--- src/rtl/via_bus_if.sv ---
// Request/response handshake plus adapter bus for the VIA register initiator.
// The master modport is the initiator's view. The slave modport is the requester/adapter view.
interface via_bus_if;
    logic       req_valid;
    logic       req_ready;
    logic       req_write;
    logic [3:0] req_addr;
    logic [7:0] req_wdata;
    logic       rsp_valid;
    logic [7:0] rsp_rdata;
    logic       rsp_error;
    logic [3:0] bus_register_select;
    logic       bus_chip_en;
    logic [7:0] bus_data_out;
    logic [7:0] bus_data_in;

    modport master (
        input  req_valid, req_write, req_addr, req_wdata, bus_data_in,
        output req_ready, rsp_valid, rsp_rdata, rsp_error,
               bus_register_select, bus_chip_en, bus_data_out
    );

    modport slave (
        output req_valid, req_write, req_addr, req_wdata, bus_data_in,
        input  req_ready, rsp_valid, rsp_rdata, rsp_error,
               bus_register_select, bus_chip_en, bus_data_out
    );
endinterface

--- src/rtl/via_bus_initiator.sv ---
// Single-outstanding initiator that turns register requests into timed chip-enable
// accesses on a VIA-style adapter. It keeps write shadows so that reads re-drive the last value.
module via_bus_initiator #(
    parameter int HOLD_CYCLES  = 1,
    parameter int READ_LATENCY = 1
) (
    input logic       clk,
    input logic       reset,
    via_bus_if.master bus
);
    typedef enum logic [1:0] {IDLE, ACCESS, WAIT, RESP} state_t;

    state_t          state_reg;
    state_t          state_next;
    logic [3:0]      hold_cnt_reg;
    logic [2:0]      wait_cnt_reg;
    logic            write_reg;
    logic [1:0]      addr_reg;
    logic [7:0]      wdata_reg;
    logic [7:0]      rdata_reg;
    logic            error_reg;
    logic [3:0]      sel_reg;
    logic [3:0][7:0] shadow;

    logic accept;
    logic addr_legal;
    logic access_done;
    logic wait_done;

    assign accept      = bus.req_valid && bus.req_ready;
    assign addr_legal  = (bus.req_addr[3:2] == 2'b00);
    assign access_done = (state_reg == ACCESS) && (hold_cnt_reg == 4'd0);
    assign wait_done   = (state_reg == WAIT) && (wait_cnt_reg == 3'd0);

    always_ff @(posedge clk) begin
        if (reset) begin
            state_reg <= IDLE;
        end else begin
            state_reg <= state_next;
        end
    end

    always_comb begin
        state_next = state_reg;
        case (state_reg)
            IDLE:    if (accept) state_next = addr_legal ? ACCESS : RESP;
            ACCESS:  if (access_done) state_next = write_reg ? RESP : WAIT;
            WAIT:    if (wait_done) state_next = RESP;
            RESP:    state_next = IDLE;
            default: state_next = IDLE;
        endcase
    end

    always_comb begin
        bus.req_ready           = 1'b0;
        bus.bus_chip_en         = 1'b0;
        bus.bus_data_out        = 8'h00;
        bus.bus_register_select = sel_reg;
        bus.rsp_valid           = 1'b0;
        bus.rsp_rdata           = 8'h00;
        bus.rsp_error           = 1'b0;
        case (state_reg)
            IDLE: bus.req_ready = !reset;
            ACCESS: begin
                bus.bus_chip_en  = 1'b1;
                bus.bus_data_out = write_reg ? wdata_reg : shadow[addr_reg];
            end
            RESP: begin
                bus.rsp_valid = 1'b1;
                bus.rsp_rdata = rdata_reg;
                bus.rsp_error = error_reg;
            end
            default: ;
        endcase
    end

    // Request latch, access/wait counters and read-data capture.
    always_ff @(posedge clk) begin
        if (reset) begin
            hold_cnt_reg <= 4'd0;
            wait_cnt_reg <= 3'd0;
            write_reg    <= 1'b0;
            addr_reg     <= 2'd0;
            wdata_reg    <= 8'h00;
            rdata_reg    <= 8'h00;
            error_reg    <= 1'b0;
            sel_reg      <= 4'd0;
        end else begin
            if (accept) begin
                write_reg    <= bus.req_write;
                addr_reg     <= bus.req_addr[1:0];
                wdata_reg    <= bus.req_wdata;
                rdata_reg    <= 8'h00;
                error_reg    <= !addr_legal;
                hold_cnt_reg <= 4'(HOLD_CYCLES - 1);
                if (addr_legal) begin
                    sel_reg <= bus.req_addr;
                end
            end
            if (state_reg == ACCESS) begin
                if (hold_cnt_reg != 4'd0) begin
                    hold_cnt_reg <= hold_cnt_reg - 4'd1;
                end else begin
                    wait_cnt_reg <= 3'(READ_LATENCY - 1);
                end
            end
            if (state_reg == WAIT) begin
                if (wait_cnt_reg != 3'd0) begin
                    wait_cnt_reg <= wait_cnt_reg - 3'd1;
                end else begin
                    rdata_reg <= bus.bus_data_in;
                end
            end
        end
    end

    // Shadows commit only when a write's access phase completes, so an aborted write leaves them untouched.
    generate
        for (genvar gi = 0; gi < 4; gi++) begin : g_shadow
            logic [7:0] value_reg;
            always_ff @(posedge clk) begin
                if (reset) begin
                    value_reg <= 8'h00;
                end else if (access_done && write_reg && (addr_reg == 2'(gi))) begin
                    value_reg <= wdata_reg;
                end
            end
            assign shadow[gi] = value_reg;
        end
    endgenerate
endmodule

--- src/flat_wrapper.sv ---
// flat-port wrapper written by rule: the top's interface ports become plain ports
module via_bus_initiator_flat 
#(
    parameter int HOLD_CYCLES  = 1,
    parameter int READ_LATENCY = 1
)
  (clk, reset, bus_req_valid, bus_req_write, bus_req_addr, bus_req_wdata, bus_bus_data_in, bus_req_ready, bus_rsp_valid, bus_rsp_rdata, bus_rsp_error, bus_bus_register_select, bus_bus_chip_en, bus_bus_data_out);
  via_bus_if bus_i ();
  input logic clk;
  input logic reset;
  input wire logic [$bits(bus_i.req_valid)-1:0] bus_req_valid;
  input wire logic [$bits(bus_i.req_write)-1:0] bus_req_write;
  input wire logic [$bits(bus_i.req_addr)-1:0] bus_req_addr;
  input wire logic [$bits(bus_i.req_wdata)-1:0] bus_req_wdata;
  input wire logic [$bits(bus_i.bus_data_in)-1:0] bus_bus_data_in;
  output wire logic [$bits(bus_i.req_ready)-1:0] bus_req_ready;
  output wire logic [$bits(bus_i.rsp_valid)-1:0] bus_rsp_valid;
  output wire logic [$bits(bus_i.rsp_rdata)-1:0] bus_rsp_rdata;
  output wire logic [$bits(bus_i.rsp_error)-1:0] bus_rsp_error;
  output wire logic [$bits(bus_i.bus_register_select)-1:0] bus_bus_register_select;
  output wire logic [$bits(bus_i.bus_chip_en)-1:0] bus_bus_chip_en;
  output wire logic [$bits(bus_i.bus_data_out)-1:0] bus_bus_data_out;
  assign bus_i.req_valid = bus_req_valid;
  assign bus_i.req_write = bus_req_write;
  assign bus_i.req_addr = bus_req_addr;
  assign bus_i.req_wdata = bus_req_wdata;
  assign bus_i.bus_data_in = bus_bus_data_in;
  assign bus_req_ready = bus_i.req_ready;
  assign bus_rsp_valid = bus_i.rsp_valid;
  assign bus_rsp_rdata = bus_i.rsp_rdata;
  assign bus_rsp_error = bus_i.rsp_error;
  assign bus_bus_register_select = bus_i.bus_register_select;
  assign bus_bus_chip_en = bus_i.bus_chip_en;
  assign bus_bus_data_out = bus_i.bus_data_out;
  via_bus_initiator #(.HOLD_CYCLES(HOLD_CYCLES), .READ_LATENCY(READ_LATENCY)) u_core (.clk(clk), .reset(reset), .bus(bus_i));
endmodule
--- config.mk ---
export PLATFORM = ihp-sg13g2
export DESIGN_NAME = via_bus_initiator_flat
export DESIGN_NICKNAME = d
export VERILOG_FILES = /design/src/rtl/via_bus_if.sv /design/src/rtl/via_bus_initiator.sv /design/src/flat_wrapper.sv
export SDC_FILE = /design/constraint.sdc
export NUM_CORES = 1
export LEC_CHECK = 0
export BUFFER_PORTS_ARGS = -buffer_cell sg13g2_buf_2
export CORE_MARGIN = 25
export CORE_UTILIZATION = 30
export CTS_CLUSTER_SIZE = 7
export DETAILED_ROUTE_END_ITERATION = 12
export PLACE_DENSITY = 0.52
export SETUP_SLACK_MARGIN = 0.3
export SYNTH_ARGS = -nofsm -noshare
export SYNTH_HDL_FRONTEND = slang
export SYNTH_SLANG_ARGS = --single-unit
--- constraint.sdc ---
create_clock -name clk -period 1.6 [get_ports clk]
set_input_delay 0.32 -clock clk [delete_from_list [all_inputs] [get_ports clk]]
set_output_delay 0.32 -clock clk [all_outputs]
set_load 0.01 [all_outputs]
==> impl_table.tex, run 1 <==
\begin{tabular}{lr}
\hline
Metric & Value \\
\hline
\multicolumn{2}{l}{\textbf{Floorplan}} \\
\quad Ports & 48 \\
\quad Die boundary height & 191.3 µm \\
\quad Row count & 36 \\
\quad Width of the die & 191.3 µm \\
\quad Floorplan die area & 36,590 µm² \\
\quad Core Area & 19,140 µm² \\
\quad Tapcell count & 0 \\
\quad Initial core utilization & 31.30\% \\
\multicolumn{2}{l}{\textbf{Routing}} \\
\quad Overall routed net length & 11,780 µm \\
\quad WL/cell & 24.60 µm \\
\quad Count of unresolved DRC violations after routing & 0 \\
\quad Count of vias placed by the detailed router & 2,511 \\
\quad Via density per instance & 5.242 \\
\quad Number of nets still failing antenna checks after routing & 0 \\
\quad Metal4 wire len & 20 µm \\
\quad Number of detailed-routing iterations run before antenna repair & 4 \\
\quad Wire length the detailed router placed on Metal2 & 5796 µm \\
\quad Violation count after the first detailed-routing iteration & 93 \\
\quad Metal3 routed wirelength & 5967 µm \\
\multicolumn{2}{l}{\textbf{Clock network}} \\
\quad Latest clock arrival within the worst-skew pair & 0.30 ns \\
\quad TritonCTS clock tree & built \\
\quad H-tree levels & 4 \\
\quad CTS Root Cell & buf\_8 \\
\quad Clk pin slew, worst setup/hold paths & 0.03 ns \\
\quad Inserted Clock Buffers & 17 \\
\quad CTS Hold Buffers Added & 0 \\
\quad Count of clock tree sinks & 65 \\
\quad Clock tree buffer depth & 2 \\
\multicolumn{2}{l}{\textbf{Cells and area}} \\
\quad Nets@finish & 490 \\
\quad Area added between synthesis and finish & 37.29\% \\
\quad Fraction of final layout cells sized beyond drive strength 1 & 23.38\% \\
\quad Largest register FFs & 32 \\
\quad Number of inserted diodes & 0 \\
\quad Fill count & 1,178 \\
\quad Post-route core utilization & 42.97\% \\
\multicolumn{2}{l}{\textbf{Outcome}} \\
\quad Violations in the final reports & fanout limit \\
\quad Result of the run & finished with violations \\
\multicolumn{2}{l}{\textbf{STA}} \\
\quad Unrepaired setup endpoints after global routing & true \\
\quad Max\_slew headroom & 86.38\% \\
\quad Max-fanout violation count & 1 \\
\quad Post-layout min period & 1.327 ns \\
\quad Worst Clk Skew & 0.009442 ns \\
\quad Worst setup slack after layout & 0.2729 ns \\
\quad Final Max Tran Viols & 0 \\
\quad Setup-violating endpoint count in the final report & 0 \\
\quad Worst hold slack across all endpoints & 0.1827 ns \\
\quad Final total negative setup slack & 0 ns \\
\quad Tcrit/Tclk final & 82.95\% \\
\quad Measured slew at the worst slew-check pin & 0.3416 ns \\
\quad Final hold vios & 0 \\
\quad Fmax achieved & 753.5 MHz \\
\multicolumn{2}{l}{\textbf{Critical path}} \\
\quad Critical path data required time & 1.28 ns \\
\quad CP startpoint kind & flip-flop \\
\quad Kind of critical path & flip-flop to output port \\
\quad Highest net fanout along the worst path & 3 \\
\quad Worst EP arrival & 1.01 ns \\
\quad CP Capture Type & output port \\
\multicolumn{2}{l}{\textbf{Global routing}} \\
\quad Largest net degree at the start of global routing & 17 \\
\quad Via count of the first global-routing pass & 2,712 \\
\quad Number of antenna violations at the first check in global routing & 0 \\
\quad First-pass GRT wire length & 18,240 µm \\
\quad GR Util All Layers & 4.544\% \\
\quad Overflow after GRT & 0 \\
\multicolumn{2}{l}{\textbf{Yosys}} \\
\quad Synthesized area divided by synthesized cell count & 19.38 µm² \\
\quad Largest area contributor in the netlist & dfrbpq\_1 \\
\quad Fraction of the yosys area taken by sequential cells & 53.17\% \\
\quad Synth Cell Area & 5989 µm² \\
\quad Yosys Warn Count & 1 \\
\quad Flops \& latches, synth & 65 \\
\quad Gate count after technology mapping & 309 \\
\quad Number of distinct standard cells referenced by the synthesized netlist & 30 \\
\quad Area fraction of the dominant cell type after synthesis & 53.17\% \\
\quad Main area contributors after synthesis & dfrbpq\_1 53\%, mux2\_1 13\%, nor2b\_1 7.1\%, mux4\_1 5.1\%, nand3\_1 4.2\% \\
\multicolumn{2}{l}{\textbf{Placed design}} \\
\quad Worst slack at placement & 0.2540 ns \\
\quad Post-DP HPWL & 8833 µm \\
\quad Buffers on Ports & 47 \\
\quad RD Place Congestion & 0.5472 \\
\multicolumn{2}{l}{\textbf{Pwr}} \\
\quad Peak supply drop & 8374 µV \\
\quad Power, Total & 4.820 mW \\
\quad Power per Cell Area & 586.2 nW/µm² \\
\quad Leakage power & 732.7 nW \\
\multicolumn{2}{l}{\textbf{Run}} \\
\quad Number of maximum-capacitance violations & 0 \\
\multicolumn{2}{l}{\textbf{Min path}} \\
\quad Worst Hold Class & input pin to flip-flop \\
\hline
\end{tabular}
[metal layers]
metal / track usage (%) / vias up / share of wire, %
Metal5: 0 / - / 0
Metal2: 9.987 / 1117 / 49
Metal3: 8.324 / 6 / 51
Metal1: - / 1388 / -
Metal4: 0 / 0 / 0.17
[per-stage QoR]
step,area (µm²),std cells
5_1_grt,8223,479
3_3_place_gp,6951,430
6_report,8223,479
4_1_cts,7972,471
2_1_floorplan,6454,373
3_5_place_dp,6951,430
[worst max-delay path, stage by stage, from the launching register on]
cell and delay [ns]:
dfrbpq_2 0.18, nand2b_2 0.14, nor2_2 0.09, buf_2 0.11, nand2_1 0.07, nand2_2 0.05, buf_8 0.08
[timing repair]
action                                  CTS  global route
setup buffers                             9             8
hold endpoints to repair                  0             0
gates resized for setup                  25            32
endpoints found under the setup margin   29            56
pin swaps                                 5            14
[kinds of logic after synthesis]
kind of cell,after synthesis,share of synthesized area [%]
and+or+nand+nor,144,21.75
DFF,65,53.17
muxes,50,17.81
buffers and inverters,25,3.272
AOI/OAI and AO/OA,24,3.877
other,1,0.1212
[power by group]
| group | internal (mW) | total, mW | switching, mW |
|---|---|---|---|
| clock network | 1.52 | 2.14 | 0.615 |
| registers | 2.28 | 2.30 | 0.0238 |
| logic | 0.200 | 0.384 | 0.184 |
[cell usage after synthesis]
cell,count
dfrbpq_1,65
nor2b_1,47
mux2_1,42
nand3_1,28
nand2_1,20
buf_1,16
a21oi_1,14
and2_1,13
nor2_1,10
mux4_1,8
nand2b_1,8
inv_1,6
o21ai_1,6
nand3b_1,3
nor3_1,3
a21o_1,2
nand4_1,2
nor2_2,2
nor4_1,2
or2_1,2
a221oi_1,1
a22oi_1,1
and4_1,1
buf_2,1
buf_4,1
buf_8,1
nand2b_2,1
nor4_2,1
or4_1,1
tiehi,1
[cell type report]
class | instances | area (µm²) | share of cell area (%)
inverters | 6 | 38.10 | 0.4634
repair buffers | 93 | 1031 | 12.53
clock inverters | 15 | 81.65 | 0.9929
flip-flops and latches | 65 | 3193 | 38.83
tie cells | 65 | 471.7 | 5.737
clock buffers | 17 | 749.3 | 9.113
multi-input cells | 218 | 2658 | 32.33
[final timing paths]
check	startpoint	to	slack (ns)	cells after the start
worst max-delay path	u_core.state_reg[1]	bus_bus_data_out[6]	0.27	6
worst min register to register	u_core.bus.bus_register_select[3]	u_core.bus.bus_register_select[3]	0.27	1
worst min-delay path	bus_req_write	u_core.write_reg	0.18	3
worst max register to register	u_core.state_reg[1]	u_core.g_shadow[3].value_reg[0]	0.32	8
[placed cells by master, fill, tap and decap left out, types with 8 or more instances in the layout]
master,count
inv_1,20
mux2_1,42
dfrbpq_1,60
buf_8,13
nand2_2,11
nor2_1,8
buf_1,25
buf_2,51
tiehi,65
nand3_1,28
mux4_1,8
nand2_1,9
nand2b_1,8
buf_16,17
and2_1,12
a21oi_1,14
nor2b_1,46
(Power assumes the default switching activity.)
==> run 2, diff against run 1 <==
Clock period 1.6 ns to 1.4 ns, I/O delays scaled along.
==> run 2 against run 1 <==
  * Register-to-register slack worse by 0.08 ns
  * Via count up 2.2%
  * Setup slack worse by 0.16 ns
  * Sequential power up 14%
  * The flow still finishes with violations (fanout limit)
  * Hold slack worse by 0.023 ns
  * Wire length up 4.8%
  * Clock power up 15%
  * Critical path depth down 1
  * Total power up 16%
  * Final cell count up 2.3%
  * Clock skew up 0.011 ns
  * Largest power group unchanged
==> impl_table.tex, run 2 (synthesized netlist as in run 1, its figures left out) <==
\begin{tabular}{lr}
\hline
Metric & Value \\
\hline
\multicolumn{2}{l}{\textbf{Outcome}} \\
\quad Result of the run & finished with violations \\
\quad Violations in the final reports & fanout limit \\
\multicolumn{2}{l}{\textbf{Critical path}} \\
\quad Reg2Reg Depth & 9 \\
\quad Critical path data required time & 1.12 ns \\
\quad Worst EP arrival & 1.01 ns \\
\quad Reg-to-reg critical path endpoint & u\_core.g\_shadow[3].value\_reg[7] \\
\quad Slowest stage cell, crit path & mux4\_1 \\
\quad CP Capture Type & output port \\
\quad Delay contributed by the slowest stage of the critical path & 0.24 ns \\
\quad Kind of critical path & flip-flop to output port \\
\quad Setup slack, reg-to-reg & 0.24 ns \\
\quad Cells traversed along the worst timing path & buf\_8 > mux4\_1 > nand2\_2 > nand2\_2 > buf\_8 \\
\quad Highest net fanout along the worst path & 6 \\
\quad Origin of the critical flop-to-flop path & u\_core.state\_reg[1] \\
\quad CP startpoint kind & flip-flop \\
\multicolumn{2}{l}{\textbf{STA}} \\
\quad Final hold vios & 0 \\
\quad Unrepaired setup endpoints after global routing & true \\
\quad Setup-violating endpoint count in the final report & 0 \\
\quad Max-fanout violation count & 1 \\
\quad Fmax achieved & 778.0 MHz \\
\quad Max\_slew headroom & 90.65\% \\
\quad Post-layout min period & 1.285 ns \\
\quad Worst Clk Skew & 0.02052 ns \\
\quad Tcrit/Tclk final & 91.81\% \\
\quad Measured slew at the worst slew-check pin & 0.2344 ns \\
\quad Final Max Tran Viols & 0 \\
\quad Final total negative setup slack & 0 ns \\
\multicolumn{2}{l}{\textbf{Placed design}} \\
\quad Buffers on Ports & 47 \\
\quad Standard cell area after detailed placement & 7016 µm² \\
\quad RD Place Congestion & 0.4897 \\
\quad Post-DP HPWL & 8951 µm \\
\multicolumn{2}{l}{\textbf{Cells and area}} \\
\quad Most used cells in the layout excluding fill and tap cells & 65 x tiehi, 59 x dfrbpq\_1, 52 x buf\_2, 44 x nor2b\_1, 42 x mux2\_1 \\
\quad Number of inserted diodes & 0 \\
\quad Summed area of non-filler cells in the final layout & 8468 µm² \\
\quad Post-route core utilization & 44.25\% \\
\quad Most common cell after layout, fill and taps aside & tiehi \\
\quad Largest register FFs & 32 \\
\quad Fraction of final layout cells sized beyond drive strength 1 & 26.33\% \\
\quad Nets@finish & 501 \\
\quad Footprint of the multi-input gates & 2687 µm² \\
\quad Fill count & 1,135 \\
\quad FF/Latch Area & 3195 µm² \\
\quad Area added between synthesis and finish & 41.38\% \\
\multicolumn{2}{l}{\textbf{Clock network}} \\
\quad H-tree levels & 4 \\
\quad Latest clock arrival within the worst-skew pair & 0.30 ns \\
\quad Count of clock tree sinks & 65 \\
\quad CTS Root Cell & buf\_8 \\
\quad Clk pin slew, worst setup/hold paths & 0.03 ns \\
\quad TritonCTS clock tree & built \\
\quad Inserted Clock Buffers & 17 \\
\quad Clock tree buffer depth & 2 \\
\multicolumn{2}{l}{\textbf{Routing}} \\
\quad Metal3 routed wirelength & 5179 µm \\
\quad Count of vias placed by the detailed router & 2,566 \\
\quad Count of unresolved DRC violations after routing & 0 \\
\quad WL/cell & 25.21 µm \\
\quad Via density per instance & 5.237 \\
\quad Metal4 wire len & 214 µm \\
\quad Violation count after the first detailed-routing iteration & 122 \\
\quad Overall routed net length & 12,360 µm \\
\quad Number of nets still failing antenna checks after routing & 0 \\
\quad Wire length the detailed router placed on Metal2 & 6961 µm \\
\quad Number of detailed-routing iterations run before antenna repair & 4 \\
\multicolumn{2}{l}{\textbf{Global routing}} \\
\quad Number of antenna violations at the first check in global routing & 0 \\
\quad First-pass GRT wire length & 19,160 µm \\
\quad Largest net degree at the start of global routing & 17 \\
\quad Overflow after GRT & 0 \\
\quad Via count of the first global-routing pass & 2,800 \\
\quad GR Util All Layers & 4.768\% \\
\multicolumn{2}{l}{\textbf{Pwr}} \\
\quad Peak supply drop & 5514 µV \\
\quad Power per Cell Area & 658.7 nW/µm² \\
\quad Leakage power & 729.2 nW \\
\quad Power, Total & 5.577 mW \\
\multicolumn{2}{l}{\textbf{Floorplan}} \\
\quad Ports & 48 \\
\quad Width of the die & 191.3 µm \\
\quad Die boundary height & 191.3 µm \\
\quad Tapcell count & 0 \\
\quad Floorplan die area & 36,590 µm² \\
\quad Initial core utilization & 31.30\% \\
\quad Core Area & 19,140 µm² \\
\quad Row count & 36 \\
\multicolumn{2}{l}{\textbf{Min path}} \\
\quad Worst Hold End & u\_core.rdata\_reg[4] \\
\quad Origin of the worst min-delay path & bus\_bus\_data\_in[4] \\
\quad Worst Hold Class & input pin to flip-flop \\
\quad Worst Hold Path Cells & 3 \\
\multicolumn{2}{l}{\textbf{Run}} \\
\quad Number of maximum-capacitance violations & 0 \\
\hline
\end{tabular}
## run 2: power by group
group / total (mW) / internal, mW / switching, mW
registers: 2.62 / 2.60 / 0.0215
logic: 0.501 / 0.273 / 0.228
clock network: 2.46 / 1.74 / 0.715
## run 2: repair_timing
item,CTS,global route
hold buffers,0,0
setup endpoints to repair,78,56
cloned,0,0
gates resized for setup,52,28
pin swaps,16,10
setup buffers,12,6
## run 2: layout make-up
class | count | area share (%)
clock buffer | 17 | 8.849
multi-input combinational | 218 | 31.73
clock inverter | 15 | 0.9642
timing repair buffer | 104 | 14.74
sequential | 65 | 37.73
inverter | 6 | 0.4071
tie | 65 | 5.571
## run 2: stage by stage
| step | cells | setup WS (ns) | hold WS, ns |
|---|---|---|---|
| floorplan | 373 | 0.2692 | 0.2735 |
| global placement | 440 | 0.09364 | 0.2636 |
| detailed placement | 440 | 0.04871 | 0.2656 |
| CTS | 484 | 0.09315 | 0.1542 |
| global route | 490 | 0.07931 | 0.1225 |
| finish | 490 | 0.1147 | 0.1597 |
## run 2: metal layers
| metal | track usage (%) | up-vias | share of wire (%) |
|---|---|---|---|
| Metal4 | 0.04877 | 0 | 1.7 |
| Metal3 | 7.281 | 32 | 42 |
| Metal1 | - | 1409 | - |
| Metal2 | 12.30 | 1125 | 56 |
| Metal5 | 0 | - | 0 |
## run 2: worst max-delay path by stage
stage / from / to / cells after the start
floorplan: u_core.hold_cnt_reg[1] / u_core.g_shadow[1].value_reg[6] / 4
global placement: reset / u_core.hold_cnt_reg[0] / 6
detailed placement: u_core.hold_cnt_reg[3] / u_core.g_shadow[2].value_reg[0] / 3
CTS: u_core.state_reg[1] / bus_bus_data_out[0] / 7
global route: u_core.state_reg[1] / bus_bus_data_out[7] / 7
finish: u_core.addr_reg[0] / bus_bus_data_out[6] / 5
## run 2: critical path, delay by kind of cell, from the launching register on
| kind | cells | cell delay (ns) |
|---|---|---|
| mux | 1 | 0.24 |
| flops | 1 | 0.21 |
| buf+inv | 2 | 0.18 |
| simple gates | 2 | 0.10 |
